This run uses the ASAP7 PDK with modified .lib files. The gates' delay, capacitance and power values were changed, so the results differ from those of the original ASAP7. The other PDK files (.lef, .gds, wire RC) are unchanged.

===== config.mk =====
export PLATFORM = asap7
export DESIGN_NAME = ninjin_ddr_ctrl
export DESIGN_NICKNAME = d
export VERILOG_FILES = /design/src/rtl/ninjin_ddr_ctrl.sv
export SDC_FILE = /design/constraint.sdc
export NUM_CORES = 1
export LEC_CHECK = 0
export BC_NLDM_LIB_FILES = /design/modified/asap7sc7p5t_AO_RVT_FF_nldm_211120.lib /design/modified/asap7sc7p5t_INVBUF_RVT_FF_nldm_220122.lib /design/modified/asap7sc7p5t_OA_RVT_FF_nldm_211120.lib /design/modified/asap7sc7p5t_SIMPLE_RVT_FF_nldm_211120.lib /design/modified/asap7sc7p5t_SEQ_RVT_FF_nldm_220123.lib
export BUFFER_PORTS_ARGS = -buffer_cell BUFx3_ASAP7_75t_R
export CAP_MARGIN = 20
export CORE_MARGIN = 1.2
export CORE_UTILIZATION = 40
export CORNER = BC
export CTS_BUF_LIST = BUFx16f_ASAP7_75t_R
export DETAILED_ROUTE_END_ITERATION = 10
export PLACE_DENSITY = 0.65
export SLEW_MARGIN = 20
export SYNTH_ARGS = -nofsm -noshare
export SYNTH_HDL_FRONTEND = slang
export SYNTH_SLANG_ARGS = --single-unit

===== constraint.sdc =====
# times in ps, capacitances in fF
create_clock -name clk -period 1540 [get_ports clk]
set_input_delay 154 -clock clk [delete_from_list [all_inputs] [get_ports clk]]
set_output_delay 154 -clock clk [all_outputs]
set_load 1 [all_outputs]

===== src/rtl/ninjin_ddr_ctrl.sv =====
`timescale 1ns/1ps
`default_nettype none
//------------------------------------------------------------------------------
// ninjin_ddr_ctrl: splits one long transfer into bursts of at most BURST_MAX
// beats that never cross a BOUNDARY-byte line. Macro NINJIN_DDR_CTRL_PERF_EN
// enables the busy-cycle counter on perf_cycles. Rev 1.0
//------------------------------------------------------------------------------
module ninjin_ddr_ctrl #(
  parameter int BURST_MAX = 256,
  parameter int LEN_WIDTH = 24,
  parameter int BOUNDARY  = 4096,
  parameter int MEMSIZE   = 30,
  parameter int LSB       = 2,
  parameter int LWIDTH    = 9
) (
  input  logic                   clk,
  input  logic                   xrst,
  input  logic                   start,
  input  logic                   mode,
  input  logic [MEMSIZE+LSB-1:0] base,
  input  logic [LEN_WIDTH-1:0]   total_len,
  input  logic                   txn_done,
  input  logic [3:0]             txn_err,
  output logic                   ddr_req,
  output logic                   ddr_mode,
  output logic [MEMSIZE+LSB-1:0] ddr_base,
  output logic [LWIDTH-1:0]      ddr_len,
  output logic                   busy,
  output logic                   done,
  output logic [3:0]             err,
  output logic [31:0]            perf_cycles
);

  localparam int AW = MEMSIZE + LSB;
  localparam int BW = $clog2(BOUNDARY);
  localparam int CW = LEN_WIDTH + BW + LWIDTH + 1;
  localparam logic [BW:0] C_BND = (BW+1)'(BOUNDARY);

  typedef enum logic [2:0] {
    S_IDLE = 3'd0,
    S_CALC = 3'd1,
    S_REQ  = 3'd2,
    S_WAIT = 3'd3,
    S_DONE = 3'd4
  } state_t;

  state_t                r_state, w_next;
  logic                  r_mode;
  logic [AW-1:0]         r_addr;
  logic [LEN_WIDTH-1:0]  r_rem;
  logic                  r_ddr_mode;
  logic [AW-1:0]         r_ddr_base;
  logic [LWIDTH-1:0]     r_ddr_len;
  logic [3:0]            r_err;

  logic [BW:0]           w_to_bnd;
  logic [CW-1:0]         w_beats, w_rem_c, w_max, w_min;
  logic [LWIDTH-1:0]     w_len;
  logic [LEN_WIDTH-1:0]  w_rem_next;
  logic [AW-1:0]         w_step;
  logic                  w_accept;

  // Beats left before the next boundary line, then the tightest of the three limits.
  assign w_to_bnd   = C_BND - {1'b0, r_addr[BW-1:0]};
  assign w_beats    = CW'(w_to_bnd >> LSB);
  assign w_rem_c    = CW'(r_rem);
  assign w_max      = CW'(BURST_MAX);
  assign w_len      = LWIDTH'(w_min);
  assign w_rem_next = r_rem - LEN_WIDTH'(r_ddr_len);
  assign w_step     = AW'(r_ddr_len) << LSB;
  assign w_accept   = (r_state == S_IDLE) && start;

  always_comb begin
    w_min = (w_rem_c < w_max) ? w_rem_c : w_max;
    if (w_beats < w_min) w_min = w_beats;
  end

  always_comb begin
    w_next = r_state;
    case (r_state)
      S_IDLE: if (start) w_next = (total_len == '0) ? S_DONE : S_CALC;
      S_CALC: w_next = S_REQ;
      S_REQ:  w_next = S_WAIT;
      S_WAIT: begin
        if (txn_done) begin
          if ((txn_err != 4'd0) || (w_rem_next == '0)) w_next = S_DONE;
          else                                         w_next = S_CALC;
        end
      end
      S_DONE: w_next = S_IDLE;
      default: w_next = S_IDLE;
    endcase
  end

  always_ff @(posedge clk) begin
    if (!xrst) begin
      r_state    <= S_IDLE;
      r_mode     <= 1'b0;
      r_addr     <= '0;
      r_rem      <= '0;
      r_ddr_mode <= 1'b0;
      r_ddr_base <= '0;
      r_ddr_len  <= '0;
      r_err      <= 4'd0;
    end else begin
      r_state <= w_next;
      case (r_state)
        S_IDLE: begin
          if (start) begin
            r_mode <= mode;
            r_addr <= base;
            r_rem  <= total_len;
            r_err  <= 4'd0;
          end
        end
        S_CALC: begin
          r_ddr_len  <= w_len;
          r_ddr_base <= r_addr;
          r_ddr_mode <= r_mode;
        end
        S_WAIT: begin
          if (txn_done) begin
            r_err <= r_err | txn_err;
            if (txn_err == 4'd0) begin
              r_rem  <= w_rem_next;
              r_addr <= r_addr + w_step;
            end
          end
        end
        default: ;
      endcase
    end
  end

  assign ddr_req  = (r_state == S_REQ);
  assign done     = (r_state == S_DONE);
  assign busy     = (r_state != S_IDLE) && (r_state != S_DONE);
  assign ddr_mode = r_ddr_mode;
  assign ddr_base = r_ddr_base;
  assign ddr_len  = r_ddr_len;
  assign err      = r_err;

`ifdef NINJIN_DDR_CTRL_PERF_EN
  logic [31:0] r_perf;

  // The accepting cycle counts as the first busy cycle.
  always_ff @(posedge clk) begin
    if (!xrst) begin
      r_perf <= 32'd0;
    end else if (w_accept) begin
      r_perf <= 32'd1;
    end else if (busy && (r_perf != 32'hFFFF_FFFF)) begin
      r_perf <= r_perf + 32'd1;
    end
  end

  assign perf_cycles = r_perf;
`else
  logic w_unused_perf;
  assign w_unused_perf = w_accept;
  assign perf_cycles   = 32'd0;
`endif

endmodule
`default_nettype wire

===== asap7_excerpts/config.mk =====
# From asap7/config.mk (excerpt)
# The design's config.mk overrides what is set with ?=.
export DONT_USE_CELLS          = *x1p*_ASAP7* *xp*_ASAP7*
export DONT_USE_CELLS          += SDF* ICG*
export PLACE_DENSITY ?= 0.60
export MIN_ROUTING_LAYER       ?= M2
export MIN_CLK_ROUTING_LAYER   ?= M4
export MAX_ROUTING_LAYER       ?= M7

===== asap7_excerpts/tech.lef =====
# From asap7/lef/asap7_tech_1x_201209.lef (excerpt)
LAYER M2
  TYPE ROUTING ;
  DIRECTION HORIZONTAL ;
  WIDTH 0.018 ;
  PITCH 0.045 0.036 ;
END M2
LAYER M3
  TYPE ROUTING ;
  DIRECTION VERTICAL ;
  PITCH 0.036 ;
  WIDTH 0.018 ;
END M3
LAYER M4
  TYPE ROUTING ;
  DIRECTION HORIZONTAL ;
  PITCH 0.048 ;
  WIDTH 0.024 ;
END M4
LAYER M5
  TYPE ROUTING ;
  DIRECTION VERTICAL ;
  PITCH 0.048 ;
  WIDTH 0.024 ;
END M5
LAYER M6
  TYPE ROUTING ;
  DIRECTION HORIZONTAL ;
  PITCH 0.064 ;
  WIDTH 0.032 ;
END M6
LAYER M7
  TYPE ROUTING ;
  DIRECTION VERTICAL ;
  PITCH 0.064 ;
  WIDTH 0.032 ;
  TYPE ROUTING ;
  DIRECTION VERTICAL ;
END M7
# From asap7/lef/asap7sc7p5t_28_R_1x_220121a.lef (excerpt)
SITE asap7sc7p5t
  CLASS CORE ;
  SIZE 0.054 BY 0.270 ;
END asap7sc7p5t

===== asap7_excerpts/setRC.tcl =====
# From asap7/setRC.tcl (excerpt)
# kohm/um and fF/um, for estimates until the routed wires are extracted.
set_layer_rc -layer M2 -resistance 4.62311E-02 -capacitance 1.84542E-01
set_layer_rc -layer M3 -resistance 3.63251E-02 -capacitance 1.53955E-01
set_layer_rc -layer M4 -resistance 2.03083E-02 -capacitance 1.89434E-01
set_layer_rc -layer M5 -resistance 1.93005E-02 -capacitance 1.71593E-01
set_layer_rc -layer M6 -resistance 1.18619E-02 -capacitance 1.76146E-01
set_layer_rc -layer M7 -resistance 1.25311E-02 -capacitance 1.47030E-01
set_wire_rc -signal -resistance 3.23151E-02 -capacitance 1.73323E-01
set_wire_rc -clock -resistance 5.13971E-02 -capacitance 1.44549E-01

===== asap7_excerpts/modified/cells.lib =====
/* Modified .lib (not the original ASAP7 values) */
/* An excerpt, not the whole library; the values are the modified ones that the flow read. It holds,
   for a selection of cell families, the type with the most total area after synthesis (run 1). Some
   cells of the worst setup path after synthesis (run 1) are included. Some of that path's arcs have
   their delay table, with only the index points near the path's slews and loads. Where several
   tables fit an arc's edges, the slowest sets its delay; tables that set no delay on this path are
   left out. Further tables are examples, with their first few index points only. Units and nominal
   conditions, the same in each file, are given once. Other cells, attributes and tables are
   omitted. */
/* /design/modified/asap7sc7p5t_AO_RVT_FF_nldm_211120.lib (modified) */
library (asap7sc7p5t_AO_RVT_FF_nldm_211120) {
  delay_model : table_lookup;
  capacitive_load_unit (1,ff);
  leakage_power_unit : "1pW";
  time_unit : "1ps";
  voltage_unit : "1V";
  nom_voltage : 0.77;
  lu_table_template (delay_template_7x7_x1) {
    variable_1 : input_net_transition;
    variable_2 : total_output_net_capacitance;
  }
  cell (AO21x1_ASAP7_75t_R) {
    area : 0.08748;
    leakage_power () {
      value : 95.9577;
    }
    pin (Y) {
      direction : output;
      function : "(A1 * A2) + (B)";
      timing () {
        related_pin : "B";
        timing_sense : positive_unate;
        timing_type : combinational;
        when : "(!A1 * A2)";
        cell_fall (delay_template_7x7_x1) {
          index_1 ("10, 20, 40");
          index_2 ("0.72, 1.44");
          values ( \
            "19.4818, 22.1253", \
            "22.0091, 24.6788", \
            "25.9115, 28.6833" \
          );
        }
      }
    }
    pin (A1) {
      direction : input;
      capacitance : 0.613808;
    }
    pin (A2) {
      direction : input;
      capacitance : 0.627831;
    }
    pin (B) {
      direction : input;
      capacitance : 0.628118;
    }
  }
}
/* /design/modified/asap7sc7p5t_INVBUF_RVT_FF_nldm_220122.lib (modified) */
library (asap7sc7p5t_INVBUF_RVT_FF_nldm_211120) {
  lu_table_template (delay_template_7x7_x1) {
    variable_1 : input_net_transition;
    variable_2 : total_output_net_capacitance;
  }
  cell (BUFx2_ASAP7_75t_R) {
    area : 0.0729;
    leakage_power () {
      value : 136.556;
    }
    pin (Y) {
      direction : output;
      function : "A";
      timing () {
        related_pin : "A";
        timing_sense : positive_unate;
        timing_type : combinational;
        cell_rise (delay_template_7x7_x1) {
          index_1 ("5, 10, 20");
          index_2 ("1.44, 2.88, 5.76");
          values ( \
            "15.1429, 17.872, 22.7113", \
            "16.9625, 19.6846, 24.5269", \
            "20.1871, 22.8922, 27.7222" \
          );
        }
      }
    }
    pin (A) {
      direction : input;
      capacitance : 0.571272;
    }
  }
  cell (INVx1_ASAP7_75t_R) {
    area : 0.04374;
    leakage_power () {
      value : 27.3976;
    }
    pin (Y) {
      direction : output;
      function : "!A";
      timing () {
        related_pin : "A";
        timing_sense : negative_unate;
        timing_type : combinational;
        cell_rise (delay_template_7x7_x1) {
          index_1 ("5, 10");
          index_2 ("1.44, 2.88");
          values ( \
            "7.9582, 12.2512", \
            "9.8251, 14.0988" \
          );
        }
      }
    }
    pin (A) {
      direction : input;
      capacitance : 0.540136;
    }
  }
}
/* /design/modified/asap7sc7p5t_OA_RVT_FF_nldm_211120.lib (modified) */
library (asap7sc7p5t_OA_RVT_FF_nldm_211120) {
  lu_table_template (delay_template_7x7_x1) {
    variable_1 : input_net_transition;
    variable_2 : total_output_net_capacitance;
  }
  power_lut_template (power_template_7x7_x1) {
    variable_1 : input_transition_time;
    variable_2 : total_output_net_capacitance;
  }
  cell (OA211x2_ASAP7_75t_R) {
    area : 0.11664;
    leakage_power () {
      value : 143.93;
    }
    pin (Y) {
      direction : output;
      function : "(A1 * B * C) + (A2 * B * C)";
      internal_power () {
        related_pin : "C";
        when : "(!A1 * A2 * B)";
        rise_power (power_template_7x7_x1) {
          index_1 ("5, 10");
          index_2 ("1.44, 2.88, 5.76");
          values ( \
            "0.241871, 0.248194, 0.257926", \
            "0.239628, 0.245737, 0.255553" \
          );
        }
      }
    }
    pin (A1) {
      direction : input;
      capacitance : 0.541166;
    }
    pin (A2) {
      direction : input;
      capacitance : 0.570419;
    }
    pin (B) {
      direction : input;
      capacitance : 0.437017;
    }
    pin (C) {
      direction : input;
      capacitance : 0.447261;
    }
  }
  cell (OA21x2_ASAP7_75t_R) {
    area : 0.10206;
    pin (Y) {
      direction : output;
      function : "(A1 * B) + (A2 * B)";
      timing () {
        related_pin : "A2";
        timing_sense : positive_unate;
        timing_type : combinational;
        cell_fall (delay_template_7x7_x1) {
          index_1 ("5, 10, 20, 40");
          index_2 ("1.44, 2.88, 5.76");
          values ( \
            "29.7278, 34.1014, 41.3589", \
            "32.1867, 36.4705, 43.7216", \
            "37.4665, 41.7711, 49.0056", \
            "45.7218, 50.2058, 57.6154" \
          );
        }
      }
    }
    pin (A1) {
      direction : input;
      capacitance : 0.618357;
    }
    pin (A2) {
      direction : input;
      capacitance : 0.64849;
    }
    pin (B) {
      direction : input;
      capacitance : 0.636321;
    }
  }
}
/* /design/modified/asap7sc7p5t_SIMPLE_RVT_FF_nldm_211120.lib (modified) */
library (asap7sc7p5t_SIMPLE_RVT_FF_nldm_250407) {
  lu_table_template (delay_template_7x7) {
    variable_1 : input_net_transition;
    variable_2 : total_output_net_capacitance;
  }
  power_lut_template (power_template_7x7) {
    variable_1 : input_transition_time;
    variable_2 : total_output_net_capacitance;
  }
  cell (AND2x2_ASAP7_75t_R) {
    area : 0.08748;
    cell_leakage_power : 131.601;
    leakage_power () {
      value : 131.601;
    }
    pin (Y) {
      direction : output;
      function : "(A * B)";
    }
    pin (A) {
      direction : input;
      capacitance : 0.565527;
    }
    pin (B) {
      direction : input;
      capacitance : 0.577011;
    }
  }
  cell (AND2x4_ASAP7_75t_R) {
    area : 0.1458;
    pin (Y) {
      direction : output;
      function : "(A * B)";
      timing () {
        related_pin : "B";
        timing_sense : positive_unate;
        timing_type : combinational;
        cell_fall (delay_template_7x7) {
          index_1 ("10, 20, 40");
          index_2 ("2.88, 5.76");
          values ( \
            "28.7629, 32.9977", \
            "34.7339, 38.9682", \
            "43.6368, 48.1022" \
          );
        }
      }
    }
    pin (A) {
      direction : input;
      capacitance : 1.12829;
    }
    pin (B) {
      direction : input;
      capacitance : 1.0873;
    }
  }
  cell (MAJx2_ASAP7_75t_R) {
    area : 0.13122;
    cell_leakage_power : 218.432;
    leakage_power () {
      value : 218.432;
    }
    pin (Y) {
      direction : output;
      function : "(A * B) + (A * C) + (B * C)";
      timing () {
        related_pin : "C";
        timing_sense : positive_unate;
        timing_type : combinational;
        when : "(!A * B)";
        cell_fall (delay_template_7x7) {
          index_1 ("5, 10, 20, 40");
          index_2 ("1.44, 2.88");
          values ( \
            "20.6474, 23.3452", \
            "22.0827, 24.778", \
            "24.6716, 27.3613", \
            "28.848, 31.6093" \
          );
        }
      }
    }
    pin (A) {
      direction : input;
      capacitance : 0.693093;
    }
    pin (B) {
      direction : input;
      capacitance : 1.31323;
    }
    pin (C) {
      direction : input;
      capacitance : 1.13091;
    }
  }
  cell (NAND2x1_ASAP7_75t_R) {
    area : 0.08748;
    cell_leakage_power : 91.2785;
    leakage_power () {
      value : 91.2785;
    }
    pin (Y) {
      direction : output;
      function : "(!A) + (!B)";
      timing () {
        related_pin : "A";
        timing_sense : negative_unate;
        timing_type : combinational;
        cell_rise (delay_template_7x7) {
          index_1 ("5, 10, 20");
          index_2 ("0.72, 1.44, 2.88");
          values ( \
            "8.06514, 10.1475, 14.1953", \
            "9.76974, 11.8645, 15.9399", \
            "12.7861, 15.2785, 19.5146" \
          );
        }
      }
      internal_power () {
        related_pin : "B";
        rise_power (power_template_7x7) {
          index_1 ("5, 10, 20");
          index_2 ("0.72, 1.44");
          values ( \
            "0.422157, 0.461554", \
            "0.385032, 0.419213", \
            "0.371907, 0.392356" \
          );
        }
      }
    }
    pin (A) {
      direction : input;
      capacitance : 0.927923;
    }
    pin (B) {
      direction : input;
      capacitance : 0.929273;
    }
  }
  cell (NOR2x1_ASAP7_75t_R) {
    area : 0.08748;
    cell_leakage_power : 68.8093;
    leakage_power () {
      value : 68.8093;
    }
    pin (Y) {
      direction : output;
      function : "(!A * !B)";
      timing () {
        related_pin : "B";
        timing_sense : negative_unate;
        timing_type : combinational;
        cell_rise (delay_template_7x7) {
          index_1 ("40, 80");
          index_2 ("0.72, 1.44, 2.88");
          values ( \
            "17.6906, 23.2629, 32.2431", \
            "22.4715, 29.7671, 41.6223" \
          );
        }
      }
    }
    pin (A) {
      direction : input;
      capacitance : 0.91513;
    }
    pin (B) {
      direction : input;
      capacitance : 0.92752;
    }
  }
  cell (OR3x1_ASAP7_75t_R) {
    area : 0.08748;
    cell_leakage_power : 69.8944;
    leakage_power () {
      value : 69.8944;
    }
    pin (Y) {
      direction : output;
      function : "(A) + (B) + (C)";
    }
    pin (A) {
      direction : input;
      capacitance : 0.575252;
    }
    pin (B) {
      direction : input;
      capacitance : 0.539605;
    }
    pin (C) {
      direction : input;
      capacitance : 0.568716;
    }
  }
  cell (OR4x1_ASAP7_75t_R) {
    area : 0.10206;
    pin (Y) {
      direction : output;
      function : "(A) + (B) + (C) + (D)";
      timing () {
        related_pin : "B";
        timing_sense : positive_unate;
        timing_type : combinational;
        cell_fall (delay_template_7x7) {
          index_1 ("10, 20, 40");
          index_2 ("2.88, 5.76");
          values ( \
            "50.0066, 62.2826", \
            "53.3164, 65.6048", \
            "59.5671, 72.0218" \
          );
        }
      }
    }
    pin (A) {
      direction : input;
      capacitance : 0.578098;
    }
    pin (B) {
      direction : input;
      capacitance : 0.540008;
    }
    pin (C) {
      direction : input;
      capacitance : 0.538854;
    }
    pin (D) {
      direction : input;
      capacitance : 0.55479;
    }
  }
  cell (TIELOx1_ASAP7_75t_R) {
    area : 0.04374;
    cell_leakage_power : 2.13651;
    leakage_power () {
      value : 2.13651;
    }
    pin (L) {
      direction : output;
      function : "0";
    }
  }
  cell (XNOR2x2_ASAP7_75t_R) {
    area : 0.16038;
    cell_leakage_power : 135.841;
    leakage_power () {
      value : 135.841;
    }
    pin (Y) {
      direction : output;
      function : "(A * B) + (!A * !B)";
      timing () {
        related_pin : "A";
        timing_sense : non_unate;
        timing_type : combinational;
        cell_rise (delay_template_7x7) {
          index_1 ("5, 10");
          index_2 ("1.44, 2.88, 5.76");
          values ( \
            "24.675, 27.3732, 32.2175", \
            "26.0499, 28.7546, 33.5939" \
          );
        }
      }
    }
    pin (A) {
      direction : input;
      capacitance : 0.995661;
    }
    pin (B) {
      direction : input;
      capacitance : 0.933193;
    }
  }
}
/* /design/modified/asap7sc7p5t_SEQ_RVT_FF_nldm_220123.lib (modified) */
library (asap7sc7p5t_SEQ_RVT_FF_nldm_220123) {
  lu_table_template (delay_template_7x7) {
    variable_1 : input_net_transition;
    variable_2 : total_output_net_capacitance;
  }
  power_lut_template (passive_power_template_7x1) {
    variable_1 : input_transition_time;
  }
  cell (DFFHQNx1_ASAP7_75t_R) {
    area : 0.2916;
    leakage_power () {
      value : 238.103;
    }
    pin (QN) {
      direction : output;
      function : "IQN";
      timing () {
        related_pin : "CLK";
        timing_sense : non_unate;
        timing_type : rising_edge;
        cell_fall (delay_template_7x7) {
          index_1 ("5, 10");
          index_2 ("1.44, 2.88, 5.76");
          values ( \
            "66.5675, 77.3118, 93.7914", \
            "69.4098, 80.1567, 96.6344" \
          );
        }
      }
    }
    pin (CLK) {
      direction : input;
      capacitance : 0.407168;
      internal_power () {
        when : "(!D * !QN)";
        fall_power (passive_power_template_7x1) {
          index_1 ("5, 10");
          values ( \
            "1.1241, 1.11503" \
          );
        }
      }
    }
    pin (D) {
      direction : input;
      capacitance : 0.484653;
    }
    ff (IQN,IQNN) {
      clocked_on : "CLK";
      next_state : "!D";
    }
  }
}

# results with the modified .lib
==> The excerpt's cells in the synthesized netlist (run 1) <==
{ "synth_cell_usage": {"columns": ["cell", "count", "total_area_um2"], "rows": [
  ["DFFHQNx1", 106, 30.910],
  ["OA211x2", 87, 10.148],
  ["NAND2x1", 91, 7.961],
  ["BUFx2", 94, 6.853],
  ["XNOR2x2", 38, 6.094],
  ["AO21x1", 57, 4.986],
  ["INVx1", 103, 4.505],
  ["AND2x2", 49, 4.287],
  ["OA21x2", 26, 2.654],
  ["MAJx2", 18, 2.362],
  ["OR3x1", 24, 2.100],
  ["OR4x1", 16, 1.633],
  ["NOR2x1", 17, 1.487],
  ["AND2x4", 1, 0.146],
  ["TIELOx1", 1, 0.044],
  ["types not in the excerpt (22)", 160, 19.654],
  ["total", 888, 105.822]
]} }

==> Cell delays on the worst setup path before layout (run 1) <==
OpenSTA, ideal clock, no wires.
{ "synth_path_start": {"path_kind": "flip-flop to flip-flop", "launch_clock_arrival_ps": 0.0} }
{ "synth_arcs": {"columns": ["cell", "pins", "edges", "input_transition_ps", "fanout", "output_load_fF", "arc_delay_ps"], "rows": [
  ["DFFHQNx1", "CLK to QN", "rise to fall", 0.0, 6, 4.13, 81.6],
  ["NOR2x1", "B to Y", "fall to rise", 56.9, 1, 1.73, 28.1],
  ["FAx1", "CI to CON", "rise to fall", 37.0, 2, 1.67, 25.2],
  ["MAJx2", "C to Y", "fall to fall", 33.9, 1, 1.13, 27.0],
  ["MAJx2", "C to Y", "fall to fall", 10.3, 2, 2.13, 23.4],
  ["MAJx2", "C to Y", "fall to fall", 11.5, 1, 1.13, 21.9],
  ["MAJx2", "C to Y", "fall to fall", 8.7, 2, 2.13, 23.0],
  ["MAJx2", "C to Y", "fall to fall", 11.5, 1, 1.13, 21.9],
  ["MAJx2", "C to Y", "fall to fall", 8.7, 1, 0.54, 20.0],
  ["INVx1", "A to Y", "fall to rise", 8.2, 1, 1.73, 10.0],
  ["FAx1", "CI to CON", "rise to fall", 14.1, 3, 1.71, 18.9],
  ["OR3x1", "C to Y", "fall to fall", 32.5, 4, 2.13, 44.3],
  ["OR4x1", "B to Y", "fall to fall", 25.1, 4, 3.05, 55.6],
  ["OR3x1", "C to Y", "fall to fall", 34.6, 4, 2.40, 46.0],
  ["OR3x2", "C to Y", "fall to fall", 27.0, 5, 3.76, 50.3],
  ["OR4x1", "D to Y", "fall to fall", 26.4, 6, 3.54, 58.9],
  ["OR3x1", "C to Y", "fall to fall", 38.2, 3, 2.20, 45.9],
  ["OA21x2", "A2 to Y", "fall to fall", 26.0, 1, 0.65, 37.5],
  ["OA21x2", "A2 to Y", "fall to fall", 12.3, 1, 0.63, 31.0],
  ["AO21x1", "B to Y", "fall to fall", 12.0, 1, 1.09, 21.3],
  ["AND2x4", "B to Y", "fall to fall", 11.1, 1, 0.48, 25.9]
]} }
{ "synth_path_end": {"arrival_time_ps": 717.8, "t_required_ps": 1522.3, "path_slack_ps": 804.5} }

# results with the modified .lib
==> impl_results.md, run 1 <==
* I/O pins at 146
* CP max stage delay at slightly above 90 ps
* Final std cells w/o fill at 1078
* Gpl congestion at about 0.55
* Rows at 59
* Clock latency on the worst-skew pair at about 47 ps
* Initial core utilization at 0.410
* Pwr dens at about 4300 nW/um^2
* Minimum clock period at slightly below 800 ps
* Cell with the most instances after synthesis: DFFHQNx1
* Mapped Cells at between 800 and 900
* Fin crit share at 0.506
* Most used cell, CP: MAJx2
* Vias/cell at 7.35
* Syn Std Cell Area at ~110 um^2
* # DRC at 0
* ANT nets after route at 0
* Critical path capture point type: flop
* Post-CTS Hold Buffers at 0
* Post-synth top area share at 0.292
* Final hold violations at 0
* Area Growth Syn to Fin at 11.4%
* Clock group share of total power at 0.196
* Setup Viol. Count Final at 0
* H-Tree Depth at 3
* Core area at about 260 um^2
* Maximum VDD drop at 0.00145 V
* Sum Neg Setup Slack at 0 ps
* Final worst slack at 761 ps
* Number of synthesized register bits at 106
* Sw power at approximately 130 uW
* Number of post-CTS setup repair buffers at 0
* Via count at just under 8000
* Number of buffers created by CTS at 9
* Die H at approximately 19 um
* Die X at ~19 um
* Area leader, netlist: DFFHQNx1
* Root buffer cell: BUFx16f
* Yosys warning count at 1
* Status: finished, final reports clean
* Slew HR at 0.360
* GR Overflow Total at 0
* Post-synthesis sequential area ratio at 0.292
* Sw Ratio at 0.249
* M2 wire length at roughly 1100 um
* Antenna cells at 0
* Post-detailed-routing wire length at roughly 2400 um
* Share of cells above drive strength 1 at 0.398
* Post-DR wirelength/cell at roughly 2.2 um
* Worst Path Required at 1580 ps
* Avg Cell Area, Syn at approximately 0.12 um^2
* Die Area at 348 um^2
* Port buffer count at ~110
* Clock sink count at roughly 110
* Worst-path clk slew at roughly 11 ps
* Dpl hpwl at 1750 um
* Cell Int Power at between 300 and 400 uW
* Post-route design area at 118 um^2
* GR Util All Layers at 0.0812
* DR pass1 iterations at 4
* Min-delay worst type: reg2reg
* Final Skew at 4.38 ps
* Max Freq at about 1300 MHz
* CP startpoint kind: flop
* Clk buf depth at 2
* RSZ-0062 raised after global routing: false
* Commonest cells in the netlist: DFFHQNx1 (106), INVx1 (103), BUFx2 (94)
* Max cap viols at 0
* Worst path top cell family by delay: simple AND/OR/NAND/NOR gates
* Most used DFF post-synth: DFFHQNx1
* Worst setup path class: reg2reg
* Iter 0 DRT Violations at 209
* Vias in the first global route at about 7400
* CTS tree: done
* Place WS at 756 ps
* Final net count at ~1000
* M3 Wirelength at between 1000 and 1500 um
* Dpl cells at between 1000 and 1500
* Dpl cell area at 114 um^2
* CP Data Arrival Time at a little over 800 ps
* Global-route wire length before repair at roughly 3700 um
* Slew Viols, Final at 0
* LEAKAGE at about 0.10 uW
* Slowest CP cell: DFFHQNx1
* Yosys cell types at 37
* CP cell instances: NOR2x1 > FAx1 > MAJx2 > MAJx2 > MAJx2 > MAJx2 > MAJx2 > MAJx2 > INVx1 > FAx1 > OR3x1 > OR4x1 > OR3x1 > OR3x2 > OR4x1 > OR3x1 > OA21x2 > OA21x2 > AO21x1 > AND2x4
* Sequential share of power at 0.412
* Combinational group share of total power at 0.392
* Crit-path max FO at 6
* WL M4 at around 240 um
* Top cells by area, synth: DFFHQNx1 (29%), OA211x2 (9.6%), NAND2x1 (7.5%)
* Crit path buffers/inverters at 1
* Largest net degree at the start of global routing at 83
* Worst-Margin Slew at 205 ps
* Share of async-settable or async-resettable flops after synthesis at 0
* CTS resizes at 0
==> cell type report <==
type | count | area, um^2
sequential | 106 | 30.9
tap | 118 | 3.44
fill | 1366 | 140
tie | 32 | 1.40
multi-input combinational | 584 | 63.6
clock buffer | 9 | 2.89
clock inverter | 6 | 0.437
timing repair buffer | 120 | 10.8
inverter | 103 | 4.51
==> power by group through the flow <==
stage                     logic [uW]  registers, uW  clock network (uW)
final                            199            209                99.5
after global routing             208            210                 103
after CTS                        201            209                 100
after detailed placement         200            214                   0
after global placement           200            214                   0
after floorplan                  174            207                   0
==> layer usage <==
| metal | global-route usage | part of all wire | vias up |
|---|---|---|---|
| M3 | 0.146 | 0.43 | 467 |
| M2 | 0.208 | 0.44 | 4241 |
| M4 | 0.0214 | 0.10 | 78 |
| M5 | 0.0240 | 0.034 | 0 |
| M7 | 0 | 0 | - |
| M6 | 0 | 0 | 0 |
| M1 | - | - | 3132 |
==> cell families after synthesis <==
family	count (synthesis)	share of synthesized area
AOI/OAI and AO/OA	242	0.262
buffers and inverters	197	0.107
and+or+nand+nor	276	0.242
other	1	0.000413
adders and majority gates	22	0.0300
xor gates and xnor gates	44	0.0667
DFF	106	0.292
==> worst register-to-register path: cells and delay by family, from the launching register on <==
kind / cells / stage delay (ps)
simple gates: 8 / 382
fa+ha+maj: 8 / 194
compound gates: 3 / 94
flops: 1 / 92
buf+inv: 1 / 11
==> final timing paths <==
path	to	from	slack, ps	cells past startpoint
hold / removal	err[2]	err[2]	71	3
setup reg to reg	r_addr[31]	r_addr[2]	761	20
hold reg to reg	err[2]	err[2]	71	3
setup / recovery	r_addr[31]	r_addr[2]	761	20
==> stage by stage <==
stage / hold slack [ps] / total power [uW] / util
2_1_floorplan: 70.8 / 381 / -
3_3_place_gp: 70.7 / 414 / 0.442
3_5_place_dp: 70.7 / 414 / 0.442
4_1_cts: 71.7 / 510 / 0.455
5_1_grt: 73.6 / 521 / 0.457
6_report: 70.9 / 508 / 0.457
==> flip-flops by register name, indices dropped and copies added, names as in the netlist <==
signal    flops
ddr_base     32
r_state       3
err           4
r_rem        24
ddr_mode      1
ddr_len       9
r_mode        1
r_addr       32
==> placed cells by master (no fill, tap or decap), types with 3 or more instances in the layout <==
cell type	count
AND2x2	49
AND3x1	31
AND4x1	13
AND5x1	6
AO21x1	57
AO221x1	5
AO22x1	25
AO32x1	3
AOI211x1	10
AOI21x1	12
AOI22x1	3
BUFx16f	9
BUFx3	118
DFFHQNx1	106
FAx1	4
INVx1	103
INVx2	3
MAJx2	18
NAND2x1	91
NOR2x1	17
NOR3x1	3
OA211x2	87
OA21x2	26
OAI21x1	9
OR2x2	12
OR3x1	22
OR3x2	3
OR4x1	16
OR5x1	6
TIELOx1	32
XNOR2x2	38
XOR2x2	6
No activity file was read; power rests on OpenSTA's default activity.
==> inputs of run 2 (changes only) <==
--- a/config.mk
+++ b/config.mk
@@ -13,7 +13,7 @@
 export CORNER = BC
 export CTS_BUF_LIST = BUFx16f_ASAP7_75t_R
 export DETAILED_ROUTE_END_ITERATION = 10
-export PLACE_DENSITY = 0.65
+export PLACE_DENSITY = 0.67
 export SLEW_MARGIN = 20
 export SYNTH_ARGS = -nofsm -noshare
 export SYNTH_HDL_FRONTEND = slang
==> constraint.sdc (replaced) <==
# times in ps, capacitances in fF
create_clock -name clk -period 630 [get_ports clk]
set_input_delay 63 -clock clk [delete_from_list [all_inputs] [get_ports clk]]
set_output_delay 63 -clock clk [all_outputs]
set_load 1 [all_outputs]
# results with the modified .lib
==> run 2 against run 1 <==
  * The flow now finishes with violations (setup timing)
  * Setup slack lost 810 ps
  * Cell count grew 3.4%
  * Register-to-register slack lost 810 ps
  * Non-clock buffer count grew 36
  * Via count grew 2.4%
  * Critical endpoint unchanged
  * Largest power group is now combinational logic
  * Highest routed layer unchanged
==> impl_results.md, run 2 (synthesized netlist as in run 1, its figures left out) <==
* Pwr dens at ~10000 nW/um^2
* Sum Neg Setup Slack at -143 ps
* Global-route wire length before repair at around 3700 um
* Post-DR wirelength/cell at between 2 and 2.5 um
* Minimum clock period at 681 ps
* Commonest cells after routing, fill and taps aside: BUFx3 (154), DFFHQNx1 (106), INVx1 (102)
* I/O pins at about 150
* Dpl hpwl at 1770 um
* H-Tree Depth at 3
* Final hold violations at 0
* Number of buffers created by CTS at 9
* Min-delay worst type: in2reg
* Area Growth Syn to Fin at 14.3%
* Rows at between 50 and 60
* Root buffer cell: BUFx16f
* Clock sink count at about 110
* Vias in the first global route at 7244
* Max cap viols at 0
* Vias/cell at roughly 7.3
* Die H at 18.7 um
* RSZ-0062 raised after global routing: true
* Initial core utilization at 0.410
* Final Skew at between 3 and 4 ps
* Failing checks: setup timing
* Via count at 8111
* LEAKAGE at between 0.1 and 0.15 uW
* Share of cells above drive strength 1 at 0.421
* # fillers at approximately 1400
* Slew HR at 0.402
* Clock latency on the worst-skew pair at 46 ps
* ANT nets after route at 0
* Final std cells w/o fill at 1115
* Port buffer count at roughly 110
* Fin crit share at 1.08
* Post-detailed-routing wire length at ~2400 um
* Worst Path Required at between 600 and 700 ps
* Iter 0 DRT Violations at about 190
* Final net count at between 1000 and 1500
* Clk buf depth at 2
* Worst setup path class: reg2reg
* Crit-path max FO at 4
* GR Util All Layers at 0.0810
* Maximum VDD drop at between 0.003 and 0.004 V
* Worst-path clk slew at about 12 ps
* Die X at ~19 um
* CP Data Arrival Time at between 700 and 800 ps
* GR Overflow Total at 0
* Dpl cells at about 1100
* DR pass1 iterations at 4
* CP startpoint kind: flop
* Die Area at 348 um^2
* Worst-Margin Slew at 192 ps
* Core area at 258 um^2
* Critical path capture point type: flop
* Commonest non-fill, non-tap cell in the layout: BUFx3
* Slew Viols, Final at 0
* Status: complete, but fails checks
* Max Freq at between 1000 and 1500 MHz
* Final worst slack at -50.9 ps
* WHS at 27.1 ps
* Largest net degree at the start of global routing at 93
* # DRC at 0
* CTS tree: done
* Setup Viol. Count Final at 5
* Place WS at -77.1 ps
* Antenna cells at 0
* Gpl congestion at between 0.5 and 0.6
[run 2: layout make-up]
type,count,area (um^2),share of cell area
inverter,103,4.53,0.0375
timing repair buffer,156,13.8,0.114
tie,32,1.40,0.0116
clock inverter,7,0.481,0.00398
tap,118,3.44,0.0284
clock buffer,9,2.89,0.0239
sequential,106,30.9,0.255
multi-input combinational,584,63.6,0.525
[run 2: final timing paths]
path	slack (ps)	startpoint	to	cells past startpoint
max	-51	r_addr[2]	r_addr[31]	20
min	27	txn_err[2]	err[2]	3
max reg2reg	-51	r_addr[2]	r_addr[31]	20
min reg2reg	72	err[0]	err[0]	3
[run 2: worst max-delay path: stages (launching register included)]
cell	delay (ps)
DFFHQNx1	71
NOR2x1	24
FAx1	27
MAJx2	28
MAJx2	23
MAJx2	22
MAJx2	23
MAJx2	22
MAJx2	21
INVx2	7
FAx1	18
OR3x1	47
OR4x1	49
OR3x1	40
OR3x2	42
OR4x1	43
OR3x1	45
OA21x2	40
OA21x2	32
AO21x1	22
AND2x4	27
[run 2: through the flow]
| stage | instance area, um^2 | power [uW] | util |
|---|---|---|---|
| floorplan | 107 | 932 | - |
| global placement | 117 | 1010 | 0.453 |
| detailed placement | 117 | 1010 | 0.453 |
| CTS | 121 | 1250 | 0.468 |
| global route | 121 | 1280 | 0.469 |
| finish | 121 | 1250 | 0.469 |
[run 2: where the power goes]
part	internal (uW)	switching [uW]	total, uW
clock	154	90.3	244
combinational	313	191	504
sequential	471	29.8	501
[run 2: layer usage]
| layer | routed length, um | part of all wire | global-route usage |
|---|---|---|---|
| M7 | 0 | 0 | 0 |
| M3 | 1100 | 0.46 | 0.154 |
| M2 | 972 | 0.40 | 0.202 |
| M6 | 0 | 0 | 0 |
| M5 | 79 | 0.033 | 0.0190 |
| M4 | 259 | 0.11 | 0.0205 |
[run 2: repair_timing]
action,CTS,global route
setup endpoints to repair,5,5
gates resized for setup,1,0
setup buffers,3,3
hold buffers,0,0
pin swaps,11,5
hold endpoints to repair,0,0
==> inputs of run 3 (changes only) <==
--- a/config.mk
+++ b/config.mk
@@ -5,6 +5,7 @@
 export SDC_FILE = /design/constraint.sdc
 export NUM_CORES = 1
 export LEC_CHECK = 0
+export ABC_CLOCK_PERIOD_IN_PS = 630
 export BC_NLDM_LIB_FILES = /design/modified/asap7sc7p5t_AO_RVT_FF_nldm_211120.lib /design/modified/asap7sc7p5t_INVBUF_RVT_FF_nldm_220122.lib /design/modified/asap7sc7p5t_OA_RVT_FF_nldm_211120.lib /design/modified/asap7sc7p5t_SIMPLE_RVT_FF_nldm_211120.lib /design/modified/asap7sc7p5t_SEQ_RVT_FF_nldm_220123.lib
 export BUFFER_PORTS_ARGS = -buffer_cell BUFx3_ASAP7_75t_R
 export CAP_MARGIN = 20
@@ -13,7 +14,7 @@
 export CORNER = BC
 export CTS_BUF_LIST = BUFx16f_ASAP7_75t_R
 export DETAILED_ROUTE_END_ITERATION = 10
-export PLACE_DENSITY = 0.67
+export PLACE_DENSITY = 0.68
 export SLEW_MARGIN = 20
 export SYNTH_ARGS = -nofsm -noshare
 export SYNTH_HDL_FRONTEND = slang
# results with the modified .lib
==> run 3 against run 2 <==
  * The flow still finishes with violations (setup timing)
  * Routed wire length fell by 0.42%
  * First-iteration DRC count rose by 15%
  * Count of clock-buffer cells in the layout did not move
  * Utilization rose by 0.11 points
  * Total power rose by 0.20%
  * Non-clock buffer count fell by 2
  * Via count rose by 0.83%
  * Clock power rose by 3%
  * Register-to-register slack got worse by 5 ps
  * Sequential share of layout area fell by 0.058 points
  * Die area did not move
  * Worst hold slack improved by 0.22 ps
==> impl_results.md, run 3 (synthesized netlist as in run 1, its figures left out) <==
* Sequential share of power at 0.401
* Area Growth Syn to Fin at 14.6%
* Final net count at 1059
* Worst-path clk slew at around 11 ps
* Via count at approximately 8000
* Commonest non-fill, non-tap cell in the layout: BUFx3
* Max cap viols at 0
* Clock group share of total power at 0.200
* Post-DR wirelength/cell at around 2.2 um
* Worst-Margin Slew at 193 ps
* Rows at a little under 60
* Final Skew at between 4 and 5 ps
* Failing checks: setup timing
* Dpl hpwl at 1780 um
* Clk buf depth at 2
* Sum Neg Setup Slack at -186 ps
* Slew HR at 0.396
* Largest net degree at the start of global routing at 93
* LEAKAGE at 0.112 uW
* Die Area at roughly 350 um^2
* Sw power at around 310 uW
* Port buffer count at 113
* H-Tree Depth at 3
* Vias/cell at ~7.3
* ANT nets after route at 0
* Final hold violations at 0
* Gpl congestion at 0.559
* I/O pins at 146
* Iter 0 DRT Violations at ~210
* Maximum VDD drop at roughly 0.0035 V
* GR Util All Layers at 0.0819
* DR pass1 iterations at 4
* Commonest cells after routing, fill and taps aside: BUFx3 (150), DFFHQNx1 (106), INVx1 (101)
* Setup Viol. Count Final at 5
* Clock sink count at about 110
* Final worst slack at -56.2 ps
* CP Data Arrival Time at 714 ps
* WHS at between 20 and 30 ps
* Combinational group share of total power at 0.399
* Final std cells w/o fill at roughly 1100
* Global-route wire length before repair at around 3700 um
* Initial core utilization at 0.410
* Die H at 18.7 um
* GR Overflow Total at 0
* Share of cells above drive strength 1 at 0.422
* Post-detailed-routing wire length at approximately 2400 um
* Root buffer cell: BUFx16f
* Dpl cells at 1091
* Max Freq at 1460 MHz
* Min-delay worst type: in2reg
* Pwr dens at slightly above 10000 nW/um^2
* Clock latency on the worst-skew pair at between 40 and 50 ps
* Sw Ratio at 0.252
* Core area at between 200 and 300 um^2
* Die X at approximately 19 um
* CP startpoint kind: flop
* Vias in the first global route at 7375
* # DRC at 0
* Minimum clock period at approximately 690 ps
* RSZ-0062 raised after global routing: true
* Fin crit share at 1.09
* Post-layout util at 0.470
* CTS tree: done
* Status: complete, but fails checks
* Cell Int Power at around 940 uW
* Critical path capture point type: flop
* Worst Path Required at 657 ps
* Worst setup path class: reg2reg
* Slew Viols, Final at 0
* Antenna cells at 0
* Number of buffers created by CTS at 9
* Tot Pwr at between 1000 and 1500 uW
* Crit-path max FO at 3
-- run 3: cell count changes in the layout (fill, tap and decap cells not counted), sizes merged --
cell     before  now
INV         110  109
CKINVDC       0    1
BUF         165  163
-- run 3: per-stage QoR --
| step | setup WS, ps | area, um^2 |
|---|---|---|
| finish | -56.2 | 121 |
| global route | -77.7 | 121 |
| CTS | -64.1 | 121 |
| detailed placement | -80.2 | 117 |
| global placement | -75.1 | 117 |
| floorplan | -101 | 107 |
-- run 3: power by group through the flow --
stage	clock network [uW]	logic [uW]	registers (uW)
after floorplan	0	426	506
after global placement	0	497	513
after detailed placement	0	498	513
after CTS	252	499	501
after global routing	260	519	503
final	251	500	501
-- run 3: routing by layer --
metal | track usage | vias up | wire length [um]
M7 | 0 | - | 0
M6 | 0 | 2 | 0
M5 | 0.0224 | 2 | 86
M4 | 0.0215 | 79 | 255
M3 | 0.155 | 463 | 1080
M2 | 0.203 | 4431 | 974
M1 | - | 3201 | -
-- run 3: repair_timing --
action	CTS	global route
endpoints found under the setup margin	5	7
cloned	0	0
gates resized for setup	2	3
hold buffers	0	0
pin swaps	10	5
setup buffers	4	2
-- run 3: final timing paths --
| path | startpoint | to | slack, ps | cells after the start |
|---|---|---|---|---|
| setup / recovery | r_addr[2] | r_addr[31] | -56 | 21 |
| hold / removal | txn_err[2] | err[2] | 27 | 3 |
| setup reg to reg | r_addr[2] | r_addr[31] | -56 | 21 |
| hold reg to reg | err[3] | err[3] | 72 | 3 |
-- run 3: cell type report --
class / count / area, um^2
Clock buffer: 9 / 2.89
Multi-Input combinational cell: 584 / 63.6
Inverter: 103 / 4.53
Sequential cell: 106 / 30.9
Tap cell: 118 / 3.44
Tie cell: 32 / 1.40
Fill cell: 1369 / 137
Clock inverter: 7 / 0.758
Timing Repair Buffer: 154 / 13.7
-- run 3: critical path, stage by stage, from the launching register on --
cell      delay [ps]
DFFHQNx1          72
NOR2x1            27
FAx1              24
MAJx2             27
MAJx2             23
MAJx2             22
MAJx2             23
MAJx2             22
MAJx2             21
INVx2              7
FAx1              19
OR3x1             45
OR4x1             49
OR3x1             43
OR3x2             45
OR4x1             43
OR3x1             42
BUFx3             23
NOR2x2            11
AO32x1            27
AO21x1            20
AND2x4            28
